==> config.mk <==
export PLATFORM = asap7
export DESIGN_NAME = ls194_seq_arb
export DESIGN_NICKNAME = d
export VERILOG_FILES = /design/src/rtl/ls194_seq_arb.sv
export SDC_FILE = /design/constraint.sdc
export NUM_CORES = 1
export LEC_CHECK = 0
export BUFFER_PORTS_ARGS = -buffer_cell BUFx3_ASAP7_75t_R
export CAP_MARGIN = 20
export CORE_MARGIN = 2.5
export CORE_UTILIZATION = 45
export CORNER = BC
export CTS_CLUSTER_DIAMETER = 40
export CTS_CLUSTER_SIZE = 24
export DETAILED_ROUTE_END_ITERATION = 10
export GPL_TIMING_DRIVEN = 0
export PLACE_DENSITY = 0.75
export SETUP_SLACK_MARGIN = 20.0
export SYNTH_ARGS = -nofsm -noshare
export SYNTH_HDL_FRONTEND = slang
export SYNTH_SLANG_ARGS = --single-unit
==> constraint.sdc <==
# times in ps, capacitances in fF
create_clock -name CLK -period 160 [get_ports CLK]
set_clock_uncertainty 10 [all_clocks]
set_input_delay 24 -clock CLK [delete_from_list [all_inputs] [get_ports CLK]]
set_output_delay 24 -clock CLK [all_outputs]
set_load 3 [all_outputs]
==> src/rtl/ls194_seq_arb.sv <==
// ls194_seq_arb
// Two-port round-robin command sequencer for a 4-bit 74LS194-style universal
// shift register. One command at a time is accepted over a valid/ready
// handshake. The mode pins, serial inputs and parallel data are then driven
// for the command's cycle count, and done pulses when the command finishes.
//
// Ports
//   CLK, CLR          clock (rising edge), asynchronous active-low reset
//   reqN_valid/ready  command handshake for port N (N = 0, 1)
//   reqN_op           00 NOP, 01 SHR, 10 SHL, 11 LOAD
//   reqN_cnt          shift/hold cycles minus 1 (ignored for LOAD)
//   reqN_data         parallel load value
//   reqN_sin          serial bit fed during shifts
//   M1, M0            register mode: 00 hold, 01 right, 10 left, 11 load
//   DSR, DSL          serial inputs to the register
//   D                 parallel data to the register
//   busy              a command is executing
//   grant_id          port of the last accepted command
//   done              one-cycle pulse after the last mode cycle
//
// state | meaning
// IDLE  | no command running; arbiter may grant a port
// RUN   | driving captured mode/data until remaining reaches 0

module ls194_seq_arb #(
    parameter int WIDTH = 4,
    parameter int CNT_W = 3
) (
    input  logic             CLK,
    input  logic             CLR,
    input  logic             req0_valid,
    output logic             req0_ready,
    input  logic [1:0]       req0_op,
    input  logic [CNT_W-1:0] req0_cnt,
    input  logic [WIDTH-1:0] req0_data,
    input  logic             req0_sin,
    input  logic             req1_valid,
    output logic             req1_ready,
    input  logic [1:0]       req1_op,
    input  logic [CNT_W-1:0] req1_cnt,
    input  logic [WIDTH-1:0] req1_data,
    input  logic             req1_sin,
    output logic             M1,
    output logic             M0,
    output logic             DSR,
    output logic             DSL,
    output logic [WIDTH-1:0] D,
    output logic             busy,
    output logic             grant_id,
    output logic             done
);

    typedef enum logic {
        IDLE = 1'b0,
        RUN  = 1'b1
    } state_t;

    localparam logic [1:0] OP_LOAD = 2'b11;

    state_t             state, state_nxt;
    logic [1:0]         op_q;
    logic               sin_q;
    logic [CNT_W-1:0]   remaining;
    logic               last_grant;

    logic               sel_valid;
    logic               sel_port;
    logic               hs;
    logic [1:0]         sel_op;
    logic [CNT_W-1:0]   sel_cnt;
    logic [WIDTH-1:0]   sel_data;
    logic               sel_sin;
    logic               last_cycle;

    // Arbiter: a lone valid port wins; on contention the port that did not
    // win last time goes first.
    always_comb begin
        sel_valid = req0_valid | req1_valid;
        if (req0_valid && req1_valid)
            sel_port = ~last_grant;
        else
            sel_port = req1_valid;

        sel_op   = sel_port ? req1_op   : req0_op;
        sel_cnt  = sel_port ? req1_cnt  : req0_cnt;
        sel_data = sel_port ? req1_data : req0_data;
        sel_sin  = sel_port ? req1_sin  : req0_sin;
    end

    // The state already reads IDLE while CLR is low; gating with CLR keeps
    // both readies low for the whole reset window.
    assign req0_ready = CLR && (state == IDLE) && sel_valid && !sel_port;
    assign req1_ready = CLR && (state == IDLE) && sel_valid &&  sel_port;

    assign hs         = (state == IDLE) && sel_valid;
    assign last_cycle = (state == RUN) && (remaining == '0);

    always_comb begin
        state_nxt = state;
        M1        = 1'b0;
        M0        = 1'b0;
        DSR       = 1'b0;
        DSL       = 1'b0;
        busy      = 1'b0;
        case (state)
            IDLE: begin
                if (hs)
                    state_nxt = RUN;
            end
            RUN: begin
                {M1, M0} = op_q;
                DSR      = sin_q;
                DSL      = sin_q;
                busy     = 1'b1;
                if (remaining == '0)
                    state_nxt = IDLE;
            end
            default: state_nxt = IDLE;
        endcase
    end

    always_ff @(posedge CLK or negedge CLR) begin
        if (!CLR) begin
            state      <= IDLE;
            op_q       <= 2'b00;
            sin_q      <= 1'b0;
            remaining  <= '0;
            D          <= '0;
            last_grant <= 1'b1;
            grant_id   <= 1'b0;
            done       <= 1'b0;
        end else begin
            state <= state_nxt;
            done  <= last_cycle;
            if (hs) begin
                op_q       <= sel_op;
                sin_q      <= sel_sin;
                D          <= sel_data;
                last_grant <= sel_port;
                grant_id   <= sel_port;
                // LOAD is a single-cycle command whatever cnt says.
                remaining  <= (sel_op == OP_LOAD) ? '0 : sel_cnt;
            end else if (state == RUN && remaining != '0) begin
                remaining <= remaining - CNT_W'(1);
            end
        end
    end

endmodule

==> results of run 1 <==
## flip-flops by register name, summed over array words and instances (netlist names)
signal / cells
D: 4
done: 1
grant_id: 1
last_grant: 1
op_q: 2
remaining: 3
sin_q: 1
state: 1
## final timing paths
path | from | to | slack, ps | depth (start not counted)
min reg2reg | op_q[0] | op_q[0] | 33 | 1
max in group asynchronous | CLR | last_grant | 101 | 3
min | req0_valid | last_grant | 1 | 3
max reg2reg | state | remaining[1] | -35 | 9
min in group asynchronous | CLR | D[0] | 11 | 3
max | state | req0_ready | -40 | 7
## synthesized netlist by cell type
cell	count
OA21x2	10
XNOR2x2	1
AOI21x1	4
NAND2x1	8
AOI211x1	1
INVx6	1
OA211x2	3
AO22x1	2
OAI21x1	2
NOR2x1	4
AO21x1	9
AND2x2	13
DFFASRHQNx1	14
OR2x2	2
INVx1	11
BUFx6f	2
BUFx3	3
AND3x1	6
BUFx2	1
TIEHIx1	1
## critical path: cells and delay by family, from the launching register on
| kind | cells | cell delay [ps] |
|---|---|---|
| compound gates | 1 | 17 |
| flops | 1 | 44 |
| buf+inv | 5 | 52 |
| simple gates | 1 | 18 |
## what timing repair did
item | in CTS | in global routing
cloned | 1 | 0
setup buffers | 10 | 9
hold endpoints to repair | 14 | 0
endpoints found under the setup margin | 18 | 24
hold buffers | 2 | 0
resized for setup | 20 | 21
pin swaps | 2 | 1
## metrics by stage
| stage | TNS [ps] | instances | total power, mW |
|---|---|---|---|
| floorplan | -34.69 | 111 | 0.6783 |
| global placement | -86.67 | 185 | 0.8163 |
| detailed placement | -95.69 | 185 | 0.8222 |
| CTS | -301.9 | 201 | 1.007 |
| global route | -555.5 | 210 | 1.193 |
| finish | -465.7 | 210 | 1.154 |
## per-layer routing
metal	share of wire (%)	track usage (%)
M5	9.0	2.269
M6	0	0
M4	11	2.465
M7	0	0
M3	50	7.624
M2	30	6.805
## area by class of cell
class	instances	area, um^2	share of cell area [%]
inverters	12	0.6415	2.918
repair buffers	58	6.182	28.12
well taps	38	1.108	5.040
plain buffers	6	0.8748	3.979
clock buffers	3	0.2187	0.9947
flip-flops and latches	14	5.307	24.14
tie cells	14	0.6124	2.785
multi-input cells	65	7.042	32.03
## report_power, final
part           leakage, nW  internal [mW]  switching, mW  total [mW]
sequential            1.66          0.231         0.0673       0.298
clock                0.130         0.0255         0.0411      0.0666
combinational         12.4          0.488          0.301       0.789
## cells by family after synthesis
group                  count (synthesis)  share of synthesized area (%)
AO/OA/AOI/OAI                         31                          25.51
flip-flops                            14                          41.08
XOR/XNOR                               1                          1.242
buffers and inverters                 18                          9.481
AND/OR/NAND/NOR                       33                          22.35
other                                  1                         0.3386
==> flow_summary.yaml, run 1 <==
cts:
  cts_tree: "done"
  cts.path.max_buffers: 2
  numCtsBuffers: 3
  cts_root_buf: "BUFx2"
  clkSlewWorstSetupHoldPaths_ps: 18
  cts_max_level: 1
  clk_latency_ps: 31
  cts.sinks: 14
synthesis:
  seq_area_frac_synth_pct: 41.08
  synth.avg_cell_area_um2: 0.1318
  netlist_area_um2: 12.92
  synthTopCellsByArea: "DFFASRHQNx1, AND2x2, OA21x2, AO21x1, NAND2x1"
  synth.distinct_cells: 20
  synth.ff_latch_count: 14
  yosysWarnings: 1
  synth_largest_area_cell: "DFFASRHQNx1"
  yosys.area.top_type_share_pct: 41.08
  synth_cells: 98
setup_path:
  start_kind: "flop"
  cpPeakStageDelay_ps: 44
  slowest_stage: "DFFASRHQNx1"
  worst_path_most_repeated_cell: "BUFx6f"
  path_cells: "BUFx6f > INVx6 > AO21x1 > BUFx6f > INVx4 > AND3x4 > BUFx6f"
  cp.arrival_ps: 166
  cp_max_fo: 2
  criticalPathCategory: "reg -> out"
  crit_required_ps: 126
  end_kind: "primary output"
cells_and_area:
  nFillCells: 136
  layout_commonest_cell: "BUFx3"
  antenna_cells: 0
  nets: 198
  syn_to_final_growth_pct: 70.20
  drive_gt1_share_pct: 61.05
  layout_common_cells: "BUFx3, BUFx6f, DFFASRHQNx1, TIEHIx1, AND2x2"
  fin_area_um2: 21.99
  final_util_pct: 80.99
sta:
  setup_violations: 19
  fmax_ghz: 5.012
  finalHoldViolCount: 0
  fin_crit_sh_pct: 124.7
  max_slew.worst_pin.slew_ps: 47.10
  fin_ws_ps: -39.54
  rsz0062_at_grt: "yes"
  hold-worst-slack_ps: 0.9778
  min_period_ps: 199.5
  slew_headroom_pct: 85.28
  slew_violations: 0
placed_design:
  dp_hpwl_um: 261.5
  port_buffers: 36
  gp_congestion: 0.4734
  placedInstanceArea_um2: 17.80
  dp_slack_ps: -20.45
route:
  ant_nets: 0
  drtIter0Drc: 16
  wl_m2_um: 108
  vias_per_cell: 5.476
  wl_um: 365
  vias: 1150
  dr.pass1.iters: 2
  wl_m4_um: 41
  routedWlPerCell_um: 1.738
  drc: 0
  dr_wl_m3_um: 181
outcome:
  violations: "setup timing"
  status: "finished with violations"
grt:
  grt-ovfl-total: 0
  grt_pass1_wl_um: 531
  grt_util_all_layers_pct: 3.900
  grt_pass1_vias: 1068
  grt_max_degree: 15
floorplanning:
  core.rowCount: 19
  core_area_um2: 27.15
  fp.dieH_um: 10.36
  die_area_um2: 107.3
  die_w_um: 10.36
  ioPinCount: 37
  start_util_pct: 47.58
power_and_ir_drop:
  vdd_drop_max_mv: 24.83
  power_leakage_nw: 14.15
  power.density_nw_per_um2: 52480
job:
  cap_violations: 0
min_path:
  hold_class: "in -> reg"
Power figures use the tool's default switching activity.
==> run 2, diff against run 1 <==
CORE_UTILIZATION = 50   (was 45)
PLACE_DENSITY = 0.79   (was 0.75)
RECOVER_POWER = 50   (was not set)
clock period = 195 ps   (was 160 ps; I/O delays follow)
==> run 2 against run 1 <==
The flow still finishes with violations (setup timing). Global-route usage is 0.11 points higher. Combinational power is 30% lower. Critical path type unchanged. Worst setup slack better by 25 ps. Utilization is 1.5 points higher. Critical path depth stayed put. Register-to-register slack better by 22 ps. Worst hold slack better by 4.9 ps. Final area is 8.4% lower. Flip-flop and latch count stayed put. Clock power is 20% higher. Routed wire length is 7.1% lower. Sequential share of layout area is 2.2 points higher.
==> flow_summary.yaml, run 2 (synthesis gave the netlist of run 1 again) <==
outcome:
  status: "finished with violations"
  violations: "setup timing"
placed_design:
  port_buffers: 36
  placedInstanceArea_um2: 17.69
  dp_hpwl_um: 265.7
  gp_congestion: 0.4810
  dp_slack_ps: 10.36
grt:
  grt_max_degree: 15
  grt-ovfl-total: 0
  grt_util_all_layers_pct: 4.012
  grt_pass1_wl_um: 506
  grt_pass1_vias: 1054
sta:
  rsz0062_at_grt: "yes"
  setup_violations: 8
  slew_headroom_pct: 85.34
  fin_crit_sh_pct: 107.3
  finalHoldViolCount: 0
  fin_ws_ps: -14.25
  slew_violations: 0
  min_period_ps: 209.2
  max_slew.worst_pin.slew_ps: 46.92
  hold-worst-slack_ps: 5.867
  fmax_ghz: 4.779
route:
  drtIter0Drc: 5
  drc: 0
  wl_m4_um: 44
  vias: 1082
  vias_per_cell: 5.437
  dr.pass1.iters: 2
  wl_um: 339
  wl_m2_um: 96
  dr_wl_m3_um: 169
  ant_nets: 0
  routedWlPerCell_um: 1.704
cts:
  cts_tree: "done"
  cts_root_buf: "BUFx2"
  clkSlewWorstSetupHoldPaths_ps: 20
  cts_max_level: 1
  cts.sinks: 14
  cts.path.max_buffers: 2
  clk_latency_ps: 31
  numCtsBuffers: 3
setup_path:
  criticalPathCategory: "reg -> out"
  reg2reg_depth: 9
  cp_max_fo: 6
  worst_path_most_repeated_cell: "BUFx6f"
  r2r_end: "remaining[1]"
  rr_startpoint: "state"
  cp.arrival_ps: 170
  r2r_slack_ps: -13
  cpPeakStageDelay_ps: 45
  crit_required_ps: 156
  slowest_stage: "DFFASRHQNx1"
  start_kind: "flop"
  end_kind: "primary output"
  path_cells: "BUFx6f > BUFx3 > BUFx4f > BUFx6f > NOR2x2 > BUFx3 > BUFx6f"
cells_and_area:
  fin_area_um2: 20.14
  layout_common_cells: "BUFx3, DFFASRHQNx1, TIEHIx1"
  layout_commonest_cell: "BUFx3"
  antenna_cells: 0
  regMostFlops: "D"
  syn_to_final_growth_pct: 55.87
  nets: 188
  drive_gt1_share_pct: 57.06
  largest_reg_flops: 4
  reg_top3: "D: 4 flops, remaining: 3 flops, op_q: 2 flops"
  nFillCells: 125
floorplanning:
  core_area_um2: 24.41
  core.rowCount: 18
  ioPinCount: 37
  start_util_pct: 52.93
  die_area_um2: 101.6
  fp.dieH_um: 10.08
  die_w_um: 10.08
power_and_ir_drop:
  vdd_drop_max_mv: 18.82
  total_power_uw: 873.2
  power.density_nw_per_um2: 43370
  power_leakage_nw: 12.16
min_path:
  hold_path_depth: 3
  hold_class: "in -> reg"
  hold_end: "last_grant"
  holdCritStartpoint: "req0_valid"
job:
  cap_violations: 0
## run 2: cell types whose count changed in the layout (fill, tap and decap cells not counted), moves of 2 or more
cell    change
AND3x4      -4
BUFx2       +2
AND3x1      +4
BUFx6f      -7
BUFx3       -4
## run 2: routing by layer
layer	vias to the layer above	part of all wire (%)	global-route usage, %
M5	0	8.3	2.555
M6	0	0	0
M1	433	-	-
M3	72	50	7.914
M2	550	28	6.622
M4	27	13	2.727
M7	-	0	0
## run 2: repair_timing
action,in CTS,in global routing
setup buffers,7,2
gates resized for setup,11,14
setup endpoints to repair,8,14
pin swaps,2,2
hold buffers,2,0
cloned,1,0
hold endpoints to repair,14,0
## run 2: worst max-delay path by stage
stage | from | endpoint | slack (ps) | depth (start not counted)
floorplan | state | req0_ready | 24 | 6
global placement | state | req0_ready | 11 | 7
detailed placement | state | req0_ready | 10 | 7
CTS | state | req0_ready | -12 | 7
global route | state | DSR | -20 | 7
finish | state | DSR | -14 | 7
## run 2: report_power, final
part           switching (mW)  internal [mW]  total (mW)
Combinational           0.224          0.325       0.550
Clock                  0.0360         0.0437      0.0797
Sequential             0.0545          0.189       0.244
Total                   0.315          0.558       0.873
## run 2: final cells by class
| class | instances | area, um^2 | area share (%) |
|---|---|---|---|
| clock buffer | 4 | 0.3937 | 1.955 |
| tap | 36 | 1.050 | 5.214 |
| multi-input combinational | 65 | 6.576 | 32.66 |
| sequential | 14 | 5.307 | 26.36 |
| buffer | 6 | 0.8748 | 4.345 |
| tie | 14 | 0.6124 | 3.041 |
| timing repair buffer | 48 | 4.695 | 23.32 |
| inverter | 12 | 0.6269 | 3.114 |
## run 2: stage by stage
stage	util, %	std cells	setup TNS (ps)
after global placement	72.46	183	0
after global routing	82.50	199	-110.6
after detailed placement	72.46	183	0
final	82.50	199	-63.80
after floorplan	-	111	0
after CTS	78.85	197	-12.06
## run 2: critical path, delay by kind of cell, from the launching register on
kind | cells | cell delay [ps]
buffers and inverters | 6 | 83
and+or+nand+nor | 1 | 9
DFF | 1 | 45
==> run 3, diff against run 2 <==
CORE_UTILIZATION = 30   (was 50)
PLACE_DENSITY = 0.52   (was 0.79)
clock period = 254 ps   (was 195 ps; I/O delays follow)
==> run 3 against run 2 <==
The flow now finishes without violations. Flip-flop and latch count stayed put. Cell count grew 1.0%. Combinational power is 39% lower. Critical path depth stayed put. First-iteration DRC count rose to 5.6 times the previous value. Count of clock-buffer cells in the layout down 1. Non-clock buffer count fell by 7. Worst hold slack better by 5.1 ps. Global-route usage shrank 0.75 points. Largest power group unchanged.
==> flow_summary.yaml, run 3 (synthesis gave the netlist of run 1 again) <==
outcome:
  status: "complete, no violations"
placed_design:
  gp_congestion: 0.4680
  placedInstanceArea_um2: 17.98
  dp_hpwl_um: 283.2
  port_buffers: 36
sta:
  fmax_ghz: 4.295
  setup_violations: 0
  finalHoldViolCount: 0
  rsz0062_at_grt: "no"
  slew_headroom_pct: 82.55
  setup_tns_ps: 0
  min_period_ps: 232.8
  slew_violations: 0
  max_slew.worst_pin.slew_ps: 55.85
  fin_crit_sh_pct: 91.65
grt:
  grt_max_degree: 17
  grt_pass1_wl_um: 549
  grt-ovfl-total: 0
  grt_pass1_vias: 1067
  grt_util_all_layers_pct: 3.261
cells_and_area:
  layout_common_cells: "BUFx3, DFFASRHQNx1, TIEHIx1"
  regMostFlops: "D"
  largest_reg_flops: 4
  regArea_um2: 5.307
  nFillCells: 235
  antenna_cells: 0
  fin_area_um2: 18.49
  layout_commonest_cell: "BUFx3"
  multi_input_area_um2: 6.342
  drive_gt1_share_pct: 51.61
  reg_top3: "D: 4 flops, remaining: 3 flops, op_q: 2 flops"
  nets: 181
  syn_to_final_growth_pct: 43.11
  final_util_pct: 45.94
setup_path:
  path_cells: "BUFx2 > INVx6 > AO21x1 > BUFx6f > INVx1 > AND3x1 > BUFx3"
  crit_family: "buffers and inverters"
  cp.arrival_ps: 185
  cpPeakStageDelay_ps: 40
  end_kind: "primary output"
  cp_max_fo: 8
  criticalPathCategory: "reg -> out"
  start_kind: "flop"
  path_buf_inv: 5
  crit_required_ps: 206
  slowest_stage: "DFFASRHQNx1"
power_and_ir_drop:
  vdd_drop_max_mv: 5.771
  combPwrFrac_pct: 59.9
  seq_power_share_pct: 32.5
  p_sw_share_pct: 38.55
  p_int_uw: 346.3
  p_clk_share_pct: 7.6
  power.density_nw_per_um2: 30480
  p_switching_uw: 217.2
  power_leakage_nw: 9.907
floorplanning:
  start_util_pct: 32.10
  die_area_um2: 133.7
  fp.dieH_um: 11.56
  core.rowCount: 23
  ioPinCount: 37
  core_area_um2: 40.24
  die_w_um: 11.56
route:
  dr_wl_m3_um: 137
  wl_m2_um: 113
  wl_m4_um: 48
  routedWlPerCell_um: 1.726
  dr.pass1.iters: 2
  drtIter0Drc: 28
  ant_nets: 0
  drc: 0
  vias_per_cell: 5.343
  wl_um: 347
  vias: 1074
cts:
  clk_latency_ps: 31
  numCtsBuffers: 3
  cts.path.max_buffers: 2
  cts_root_buf: "BUFx2"
  clkSlewWorstSetupHoldPaths_ps: 18
  cts.sinks: 14
  cts_max_level: 1
  cts_tree: "done"
min_path:
  hold_class: "in -> async"
job:
  cap_violations: 0
[run 3: power groups by stage]
stage               sequential (mW)  combinational (mW)  clock (mW)
floorplan                     0.183               0.244           0
global placement              0.186               0.332           0
detailed placement            0.187               0.333           0
CTS                           0.184               0.335      0.0439
global route                  0.186               0.356      0.0470
finish                        0.183               0.337      0.0431
[run 3: area by class of cell]
class / count / area share (%)
repair buffers: 41 / 19.01
clock buffers: 3 / 1.183
multi-input cells: 65 / 34.31
plain buffers: 6 / 2.997
flip-flops and latches: 14 / 28.71
well taps: 46 / 7.256
inverters: 12 / 3.233
tie cells: 14 / 3.312
[run 3: path summary, 6_finish.rpt]
path | from | to | slack, ps | cells after the start
max in group asynchronous | CLR | last_grant | 195 | 2
worst min register to register | op_q[0] | op_q[0] | 31 | 1
worst min-delay path | CLR | remaining[0] | 11 | 2
worst max register to register | state | remaining[0] | 72 | 7
min in group CLK | req0_valid | last_grant | 17 | 3
worst max-delay path | state | req0_ready | 21 | 7
[run 3: through the flow]
stage | setup slack [ps] | cells | total power [mW] | hold slack (ps)
after CTS | 24.87 | 197 | 0.5626 | 7.091
after floorplan | 74.32 | 111 | 0.4263 | 2.308
after global routing | 13.87 | 201 | 0.5896 | 11.09
after global placement | 60.63 | 193 | 0.5182 | 29.57
after detailed placement | 60.16 | 193 | 0.5197 | 30.26
final | 21.20 | 201 | 0.5636 | 10.93
[run 3: worst reg2reg max path, stage delays in order (launching register included)]
cell         delay, ps
DFFASRHQNx1         40
BUFx2               26
INVx6               10
AO21x1              18
BUFx6f              16
AOI211x1            18
OA21x2              19
OA21x2              15
[run 3: metal layers]
metal	GRT usage, %	vias up	part of all wire [%]
M7	0	-	0
M1	-	418	-
M4	2.453	28	14
M3	5.410	71	39
M6	0	2	0
M5	2.715	2	14
M2	5.786	553	33
[run 3: repair_timing]
item / CTS / global route
setup buffers: 0 / 4
endpoints found under the setup margin: 0 / 1
endpoints found under the hold margin: 14 / 0
hold buffers: 1 / 0
gates resized for setup: 0 / 0
